===== src/rtl/adder_pkg.sv =====
// rtl/adder_pkg.sv - shared width and word type for the ripple-carry adder family
package adder_pkg;

  // Default operand width for the base slice of the family
  localparam int ADDER_WIDTH = 2;

  // Operand/sum word at the default width
  typedef logic [ADDER_WIDTH-1:0] adder_word_t;

endpackage : adder_pkg


===== src/rtl/full_adder.sv =====
// rtl/full_adder.sv - single-bit combinational full-adder cell
module full_adder (
  input  logic a,
  input  logic b,
  input  logic cin,
  output logic s,
  output logic cout
);

  // Propagate term is shared between the sum bit and the carry chain
  logic p;

  assign p    = a ^ b;
  assign s    = p ^ cin;
  assign cout = (a & b) | (cin & p);

endmodule : full_adder


===== src/rtl/adder_2bit_rc.sv =====
// rtl/adder_2bit_rc.sv - registered ripple-carry adder built from full_adder cells
module adder_2bit_rc
  import adder_pkg::*;
#(
  parameter int WIDTH = ADDER_WIDTH
) (
  input  logic             clk,
  input  logic             rst_n,
  input  logic [WIDTH-1:0] a,
  input  logic [WIDTH-1:0] b,
  output logic [WIDTH-1:0] sum,
  output logic             cout
);

  // Carry chain: c[0] is tied low since there is no carry-in port
  logic [WIDTH:0]   c;
  logic [WIDTH-1:0] sum_d;
  logic             cout_d;
  logic [WIDTH-1:0] sum_q;
  logic             cout_q;

  assign c[0] = 1'b0;

  // One cell per bit, each cell's carry feeding the next higher bit
  for (genvar i = 0; i < WIDTH; i++) begin : g_cell
    full_adder u_fa (
      .a    (a[i]),
      .b    (b[i]),
      .cin  (c[i]),
      .s    (sum_d[i]),
      .cout (c[i+1])
    );
  end

  assign cout_d = c[WIDTH];

  // Output registers: reset clears both, otherwise capture the ripple result
  always_ff @(posedge clk) begin
    if (!rst_n) begin
      sum_q  <= '0;
      cout_q <= 1'b0;
    end else begin
      sum_q  <= sum_d;
      cout_q <= cout_d;
    end
  end

  assign sum  = sum_q;
  assign cout = cout_q;

endmodule : adder_2bit_rc


===== config.mk =====
export PLATFORM = asap7
export DESIGN_NAME = adder_2bit_rc
export DESIGN_NICKNAME = d
export VERILOG_FILES = /design/src/rtl/adder_pkg.sv /design/src/rtl/full_adder.sv /design/src/rtl/adder_2bit_rc.sv
export SDC_FILE = /design/constraint.sdc
export NUM_CORES = 1
export LEC_CHECK = 0
export BUFFER_PORTS_ARGS = -buffer_cell BUFx2_ASAP7_75t_R
export CORE_AREA = 1 1 5.1 5.3
export CORNER = BC
export DETAILED_ROUTE_END_ITERATION = 6
export DIE_AREA = 0 0 6.1 6.3
export PLACE_DENSITY = 0.35
export SETUP_SLACK_MARGIN = 50.0
export SLEW_MARGIN = 20
export SYNTH_ARGS = -nofsm -noshare
export SYNTH_HDL_FRONTEND = slang
export SYNTH_SLANG_ARGS = --single-unit

===== constraint.sdc =====
# times in ps, capacitances in fF
create_clock -name clk -period 170 [get_ports clk]
set_input_delay 51 -clock clk [delete_from_list [all_inputs] [get_ports clk]]
set_output_delay 51 -clock clk [all_outputs]
set_load 2 [all_outputs]

======== Word-level counts from Yosys, hierarchy flattened ========
Cells that the tools add are included.
operators by class
  divide/modulo/power cells ............... 0
  bitwise operators ....................... 7
  magnitude comparators ................... 0
  reductions and logical operators ........ 0
  muxes and demuxes ....................... 0
  eq/ne operators ......................... 0
  multipliers ............................. 0
  shifts and indexed selects .............. 0
  add/sub/neg operators ................... 0
operator list
  kind       count
  1-bit AND  3
  1-bit XOR  3
  1-bit OR   1
storage, ports and cells
  output and inout bits ................... 3
  register bits after elaboration ......... 3
  input port bits ......................... 6
  latch bits .............................. 0
  bits in read-only memories .............. 0
  memories ................................ 0
  RAM bits ................................ 0

======== Logic depth before layout (Yosys ltp) ========
Gate-level depths: netlist (run 1).
  depth after elaboration ................. 3
  gate-level depth with buffers ........... 4

======== Hierarchy ========
From an unflattened synthesis (run 1), not the netlist that was laid out.
second synthesis, totals
  cell total of the unflattened synthesis .. 16
  area, all modules ....................... 2.012 um2
modules (own cells, without submodules)
  module         area each (um2)  times used  cells each
  adder_2bit_rc  1.312            1           10
  full_adder     0.350            2           3

======== Least setup slack after synthesis (run 1) ========
Ideal clock, no wire load.
  path type ............................... input -> register
  start point ............................. in a[0]
  end point ............................... reg sum_q[1], in the netlist sum[1]
  path buffers ............................ 0
  slack ................................... 41.2 ps
  required time ........................... 155.0 ps
  arrival ................................. 113.8 ps
  stages on the path ...................... 4
  cell sequence ........................... AND2x2 FAx1 INVx1 AND2x2
between the ends
  word-level cells in the longest chain between the ends .. 2
ends and longest elaborated chain
  what                  line                 text
  start, declared       adder_2bit_rc.sv:9   input logic [WIDTH-1:0] a,
  1-bit AND             full_adder.sv:15     assign cout = (a & b) | (cin & p);
  1-bit XOR             full_adder.sv:14     assign s = p ^ cin;
  end signal, assigned  adder_2bit_rc.sv:43  sum_q <= sum_d;
  end, declared         adder_2bit_rc.sv:19  logic [WIDTH-1:0] sum_q;
Every way passes these cells.
A chain may end at the register's enable or synchronous reset.

======== Final worst setup path (run 1) ========
  start point ............................. reg sum_q[0], in the netlist sum[0]
  end point ............................... out sum[0]
RTL lines
  what           line                 text
  end, declared  adder_2bit_rc.sv:11  output logic [WIDTH-1:0] sum,
No word-level cell between the ends.

==> flow_summary.json, run 1 <==
{
  "critPathKind": "reg2out",
  "synth_nets": 21,
  "peakVddDrop_uv": 3100,
  "htree_levels": 1,
  "totalWireLength_um": 30,
  "cts_sinks": 3,
  "postCtsSetupBuffers": 0,
  "synth.distinct_cells": 6,
  "final_cell_area_sq_um": 3.76,
  "synth_seq_area_share": 0.465,
  "gp_congestion": 0.468,
  "p_leak_nw": 2.06,
  "drc": 0,
  "drt_iter0_drc": 0,
  "grt-ovfl-total": 0,
  "syn_area_sq_um": 1.88,
  "port_buffers": 8,
  "hp-class": "in2reg",
  "clk_path_buf_depth": 2,
  "path_clk_slew_ps": 7,
  "status": "finished clean",
  "dieArea_sq_um": 38.4,
  "slew_violations": 0,
  "tns_ps": 0,
  "grt_pass1_wl_um": 51,
  "path_cells": "INVx1, BUFx3",
  "synthTopCellsByArea": "DFFHQNx1 (47%), AND2x2 (14%), INVx1 (12%)",
  "nets": 34,
  "drtAntennaViolNets": 0,
  "min_period_over_period": 0.766,
  "cp-startpoint": "sum[0]",
  "rows": 15,
  "place_area_sq_um": 3.40,
  "hold_viol_final": 0,
  "crit_required_ps": 119,
  "synth_seq_cells": 3,
  "initial_core_util": 0.115,
  "cts-root-buf": "BUFx2",
  "max_freq_ghz": 7.68,
  "critPathLaunchType": "register",
  "grt_max_degree": 4,
  "dr_total_vias": 125,
  "die_h_um": 6.30,
  "grtUsageTotal": 0.0125,
  "multi_input_area_sq_um": 0.846,
  "drive_gt1_frac": 0.615,
  "crit_arrival_ps": 79,
  "synth_area_per_cell_sq_um": 0.134,
  "vias_per_cell": 2.23,
  "yosys.area.top_type_share": 0.465,
  "hp-start": "rst_n",
  "maxSlewHeadroom": 0.921,
  "seq_area_sq_um": 0.875,
  "num_antenna_cells": 0,
  "slowest_delay_ps": 34,
  "p_per_area_mw_per_mm2": 24400,
  "cts_tree": "built",
  "crit_path_end_kind": "primary output",
  "hpwl_um": 28.4,
  "syn_inst": 14,
  "yosysTopAreaCell": "DFFHQNx1",
  "die_w_um": 6.10,
  "worstMarginPinSlew_ps": 25.3,
  "layout_commonest_cell": "BUFx2",
  "drv_cap": 0,
  "numCtsBuffers": 3,
  "ios": 9,
  "syn2layout_area_growth_pct": 100,
  "setup_viol": 0,
  "final_cell_mix": "BUFx2 (7), INVx1 (5), BUFx3 (5), DFFHQNx1 (3)",
  "slowest_stage": "DFFHQNx1",
  "fin_crit_ps": 130,
  "wl_per_cell_um": 0.536,
  "fillCellCount": 91,
  "grt_pass1_vias": 159,
  "crit_path_max_fanout": 1,
  "first_pass_iters": 1,
  "yosysWarningCount": 1,
  "design.core.area_sq_um": 16.4,
  "rsz0062_at_grt": "yes"
}
-- stage by stage --
step	hold WS (ps)	total power (W)	utilization	setup slack [ps]	cells
floorplan	52.9	0.0000401	-	42.6	14
global placement	68.4	0.0000470	0.207	23.9	52
detailed placement	68.2	0.0000471	0.207	23.3	52
CTS	41.5	0.0000923	0.228	39.3	56
global route	41.2	0.0000946	0.229	36.8	56
finish	41.9	0.0000917	0.229	39.9	56
-- synthesized netlist by cell type --
cell / number
AND2x4: 1
AND2x2: 3
FAx1: 1
XOR2x1: 1
INVx1: 5
DFFHQNx1: 3
-- state kept, by name, indices dropped and copies added, names as in the netlist --
register / flops
sum: 2
cout: 1
-- worst paths after layout --
path,endpoint,depth (start not counted)
max,sum[0],2
min,sum[0],2
-- where the power goes --
group | internal, W | switching [W] | total, W
sequential | 0.0000295 | 0.000000576 | 0.0000301
clock | 0.0000307 | 0.0000134 | 0.0000440
combinational | 0.0000106 | 0.00000693 | 0.0000176
-- area by class of cell --
class,count,area share
Inverter,5,0.0581
Clock buffer,4,0.0775
Sequential cell,3,0.233
Tap cell,30,0.233
Multi-Input combinational cell,6,0.225
Timing Repair Buffer,8,0.174
-- cell families after synthesis --
family | synth area share
xor+xnor | 0.0930
flops | 0.465
buf+inv | 0.116
simple gates | 0.217
fa+ha+maj | 0.109
-- critical path, delay by kind of cell (launching register included) --
kind                   cells  cell delay (ps)
flip-flops                 1               34
buffers and inverters      2               20
-- metal layers --
| layer | routed length [um] | GRT usage |
|---|---|---|
| M2 | 9 | 0.0133 |
| M3 | 9 | 0.0138 |
| M5 | 2 | 0.0196 |
| M4 | 9 | 0.0195 |
| M7 | 0 | 0 |
| M6 | 0 | 0 |
-- timing repair --
item / 4_1_cts / 5_1_grt
setup endpoints to repair: 3 / 4
gates resized for setup: 3 / 2
hold buffers: 0 / 0
gates cloned: 0 / 0
pin swaps: 0 / 2
Power figures use the tool's default switching activity.
==> inputs of run 2 (changes only) <==
Settings changed: PLACE_DENSITY 0.35 to 0.36.
Clock period 170 ps to 110 ps, I/O delays scaled along.
==> run 2 against run 1 <==
The flow now finishes with violations (setup timing); worst hold slack lost 20 ps; critical path depth is the same; largest cell class is now non-clock buffers; die area is the same; sequential share of layout area shrank 4.0 points; critical endpoint unchanged; cell area grew 21%; setup slack lost 42 ps; non-clock buffer count grew 3; first-iteration DRC count grew 4.
==> flow_summary.json, run 2 (synthesis gave the netlist of run 1 again) <==
{
  "tns_ps": -6.84,
  "layout_commonest_cell": "BUFx2",
  "setup_ws_ps": -2.43,
  "max_freq_ghz": 8.89,
  "grt_pass1_vias": 154,
  "numCtsBuffers": 3,
  "p_total_w": 0.000153,
  "drt_iter0_drc": 4,
  "rsz0062_at_grt": "yes",
  "whs_ps": 22.0,
  "wl_m2_um": 10,
  "htree_levels": 1,
  "p_seq_frac": 0.304,
  "setup_viol": 3,
  "holdPathStages": 2,
  "dieArea_sq_um": 38.4,
  "clkPwrFrac": 0.449,
  "drv_cap": 0,
  "first_pass_iters": 2,
  "path_clk_slew_ps": 7,
  "m3_length_um": 12,
  "largest_reg_flops": 2,
  "p_per_area_mw_per_mm2": 33600,
  "power_frac_comb": 0.247,
  "netSwitchingFraction": 0.222,
  "worstMarginPinSlew_ps": 25.1,
  "hold_viol_final": 0,
  "maxSlewHeadroom": 0.921,
  "hp-class": "in2reg",
  "rows": 15,
  "initial_core_util": 0.115,
  "crit_required_ps": 77,
  "cts-root-buf": "BUFx2",
  "crit_arrival_ps": 79,
  "slew_violations": 0,
  "drtAntennaViolNets": 0,
  "violations": "setup timing",
  "clk_path_buf_depth": 2,
  "peakVddDrop_uv": 5080,
  "grt-ovfl-total": 0,
  "syn2layout_area_growth_pct": 142,
  "final_cell_mix": "BUFx2 (7), INVx1 (5), DFFHQNx1 (3), BUFx3 (3), BUFx6f (3)",
  "gp_congestion": 0.460,
  "hold_buffers": 0,
  "fin_crit_ps": 112,
  "p_leak_nw": 2.84,
  "totalWireLength_um": 32,
  "p_int_w": 0.000119,
  "die_w_um": 6.10,
  "min_period_over_period": 1.02,
  "crit_path_max_fanout": 1,
  "crit_path_end_kind": "primary output",
  "drc": 0,
  "place_area_sq_um": 3.48,
  "grt_max_degree": 4,
  "final_util": 0.277,
  "status": "finished with violations",
  "final_cell_area_sq_um": 4.55,
  "grtUsageTotal": 0.0133,
  "cts_sinks": 3,
  "cts_tree": "built",
  "grt_pass1_wl_um": 52,
  "port_buffers": 8,
  "wl_m4_um": 6,
  "design.core.area_sq_um": 16.4,
  "dr_total_vias": 134,
  "critPathKind": "reg2out",
  "power_switching_w": 0.0000339,
  "critPathLaunchType": "register",
  "num_antenna_cells": 0,
  "nets": 37,
  "vias_per_cell": 2.27,
  "drive_gt1_frac": 0.655,
  "wl_per_cell_um": 0.542,
  "ios": 9,
  "die_h_um": 6.30
}
-- run 2: cell types whose count changed in the layout (fill, tap and decap cells not counted), sizes merged --
cell | previous run | this run
BUF | 12 | 15
-- run 2: area by class of cell --
type / count / area, sq um
Multi-Input combinational cell: 6 / 0.846
Fill cell: 92 / 11.9
Tap cell: 30 / 0.875
Clock buffer: 4 / 0.292
Timing Repair Buffer: 11 / 1.44
Inverter: 5 / 0.219
Sequential cell: 3 / 0.875
-- run 2: path summary, 6_finish.rpt --
check             startpoint  endpoint  slack, ps
setup / recovery      sum[0]    sum[0]         -2
hold / removal         rst_n    sum[0]         22
-- run 2: per-stage QoR --
stage,cells,setup WS (ps)
floorplan,14,0.631
CTS,58,-2.98
global route,59,-4.67
finish,59,-2.43
detailed placement,53,-17.9
global placement,53,-17.4
-- run 2: critical path, cell delays in order (launching register included) --
cell and delay [ps]:
DFFHQNx1 34, INVx1 6, BUFx3 14
-- run 2: layer usage --
layer / up-vias / global-route usage
M1: 62 / -
M2: 56 / 0.0133
M3: 11 / 0.0179
M4: 3 / 0.0115
M5: 2 / 0.0261
M6: 0 / 0
M7: - / 0
-- run 2: power groups by stage --
stage               clock network, W  registers, W  logic (W)
floorplan                          0     0.0000472  0.0000149
global placement                   0     0.0000472  0.0000265
detailed placement                 0     0.0000472  0.0000266
CTS                        0.0000696     0.0000465  0.0000360
global route               0.0000707     0.0000466  0.0000392
finish                     0.0000686     0.0000465  0.0000377
-- run 2: timing repair --
item / in CTS / in global routing
resized for setup: 15 / 2
pin swaps: 4 / 2
setup endpoints to repair: 6 / 6
setup buffers: 1 / 1
==> inputs of run 3 (changes only) <==
Settings changed: MAX_ROUTING_LAYER set to M5.
==> run 3 against run 2 <==
The flow still finishes with violations (setup timing); cell area is the same; combinational power is essentially flat; clock power is essentially flat; sequential share of layout area is the same; worst hold slack gained 0.11 ps; first-iteration DRC count is the same; count of clock-buffer cells in the layout is the same; setup slack gained 0.11 ps; sequential power is essentially flat; non-clock buffer count is the same; via count shrank 0.75%; largest cell class unchanged.
==> flow_summary.json, run 3 (synthesis gave the netlist of run 1 again) <==
{
  "grt-ovfl-total": 0,
  "setup_ws_ps": -2.32,
  "clkPwrFrac": 0.449,
  "netSwitchingFraction": 0.221,
  "m3_length_um": 12,
  "violations": "setup timing",
  "wl_m4_um": 3,
  "cts_tree": "built",
  "clk_path_buf_depth": 2,
  "path_cells": "INVx1, BUFx3",
  "drv_cap": 0,
  "die_h_um": 6.30,
  "path_buf_inv": 2,
  "critPathLaunchType": "register",
  "path_clk_slew_ps": 7,
  "slew_violations": 0,
  "wl_per_cell_um": 0.542,
  "grtUsageTotal": 0.0173,
  "die_w_um": 6.10,
  "grt_pass1_vias": 154,
  "dieArea_sq_um": 38.4,
  "p_per_area_mw_per_mm2": 33600,
  "critPathTopFamily": "flip-flops",
  "totalWireLength_um": 32,
  "crit_path_end_kind": "primary output",
  "rows": 15,
  "place_area_sq_um": 3.48,
  "peakVddDrop_uv": 5070,
  "ios": 9,
  "largest_reg_flops": 2,
  "crit_arrival_ps": 79,
  "worstMarginPinSlew_ps": 25.1,
  "hp-class": "in2reg",
  "htree_levels": 1,
  "pre_cts_slack_ps": -17.9,
  "slowest_stage": "DFFHQNx1",
  "rsz0062_at_grt": "yes",
  "maxSlewHeadroom": 0.921,
  "fin_crit_ps": 112,
  "fillCellCount": 92,
  "drive_gt1_frac": 0.655,
  "vias_per_cell": 2.25,
  "drtAntennaViolNets": 0,
  "initial_core_util": 0.115,
  "num_antenna_cells": 0,
  "power_frac_comb": 0.247,
  "gp_congestion": 0.502,
  "p_seq_frac": 0.305,
  "slowest_delay_ps": 34,
  "crit_path_max_fanout": 1,
  "wl_m2_um": 14,
  "port_buffers": 8,
  "dr_total_vias": 133,
  "syn2layout_area_growth_pct": 142,
  "drt_iter0_drc": 4,
  "cts_sinks": 3,
  "final_cell_area_sq_um": 4.55,
  "layout_commonest_cell": "BUFx2",
  "grt_max_degree": 4,
  "p_leak_nw": 2.84,
  "status": "finished with violations",
  "final_cell_mix": "BUFx2 (7), INVx1 (5), DFFHQNx1 (3), BUFx3 (3), BUFx6f (3)",
  "crit_required_ps": 77,
  "design.core.area_sq_um": 16.4,
  "nets": 37,
  "min_period_over_period": 1.02,
  "numCtsBuffers": 3,
  "first_pass_iters": 2,
  "cts-root-buf": "BUFx2",
  "critPathKind": "reg2out",
  "hold_viol_final": 0,
  "drc": 0,
  "power_switching_w": 0.0000338,
  "p_int_w": 0.000119,
  "max_freq_ghz": 8.90,
  "grt_pass1_wl_um": 52,
  "setup_viol": 3
}
run 3: timing repair:
item,CTS,global route
resized for setup,15,2
hold buffers,0,0
setup endpoints to repair,6,6
setup buffers,1,1
pin swaps,4,2
run 3: per-layer routing:
layer,GRT usage,up-vias,part of all wire
M7,-,-,0
M6,-,0,0
M5,0.0261,0,0.063
M4,0.00459,3,0.094
M3,0.0179,11,0.38
M2,0.0195,57,0.44
M1,-,62,-
run 3: metrics by stage:
stage / hold WS, ps / TNS (ps) / total power, W / utilization / std cells
after floorplan: 34.1 / 0 / 0.0000621 / - / 14
after global placement: 48.5 / -19.1 / 0.0000737 / 0.212 / 53
after detailed placement: 48.8 / -19.7 / 0.0000738 / 0.212 / 53
after CTS: 23.4 / -8.41 / 0.000152 / 0.268 / 58
after global routing: 22.1 / -12.8 / 0.000156 / 0.277 / 59
final: 22.1 / -6.54 / 0.000153 / 0.277 / 59
run 3: final timing paths:
check	slack, ps	depth (start not counted)	startpoint	endpoint
worst max-delay path	-2	2	sum[0]	sum[0]
worst min-delay path	22	2	rst_n	sum[0]
run 3: layout make-up:
class,count,area [sq um],share of cell area
timing repair buffer,11,1.44,0.317
sequential,3,0.875,0.192
tap,30,0.875,0.192
clock buffer,4,0.292,0.0641
multi-input combinational,6,0.846,0.186
inverter,5,0.219,0.0481
run 3: power by group through the flow:
| stage | logic [W] | registers [W] | clock network (W) |
|---|---|---|---|
| floorplan | 0.0000149 | 0.0000472 | 0 |
| global placement | 0.0000265 | 0.0000472 | 0 |
| detailed placement | 0.0000266 | 0.0000472 | 0 |
| CTS | 0.0000360 | 0.0000465 | 0.0000696 |
| global route | 0.0000392 | 0.0000466 | 0.0000707 |
| finish | 0.0000377 | 0.0000465 | 0.0000685 |
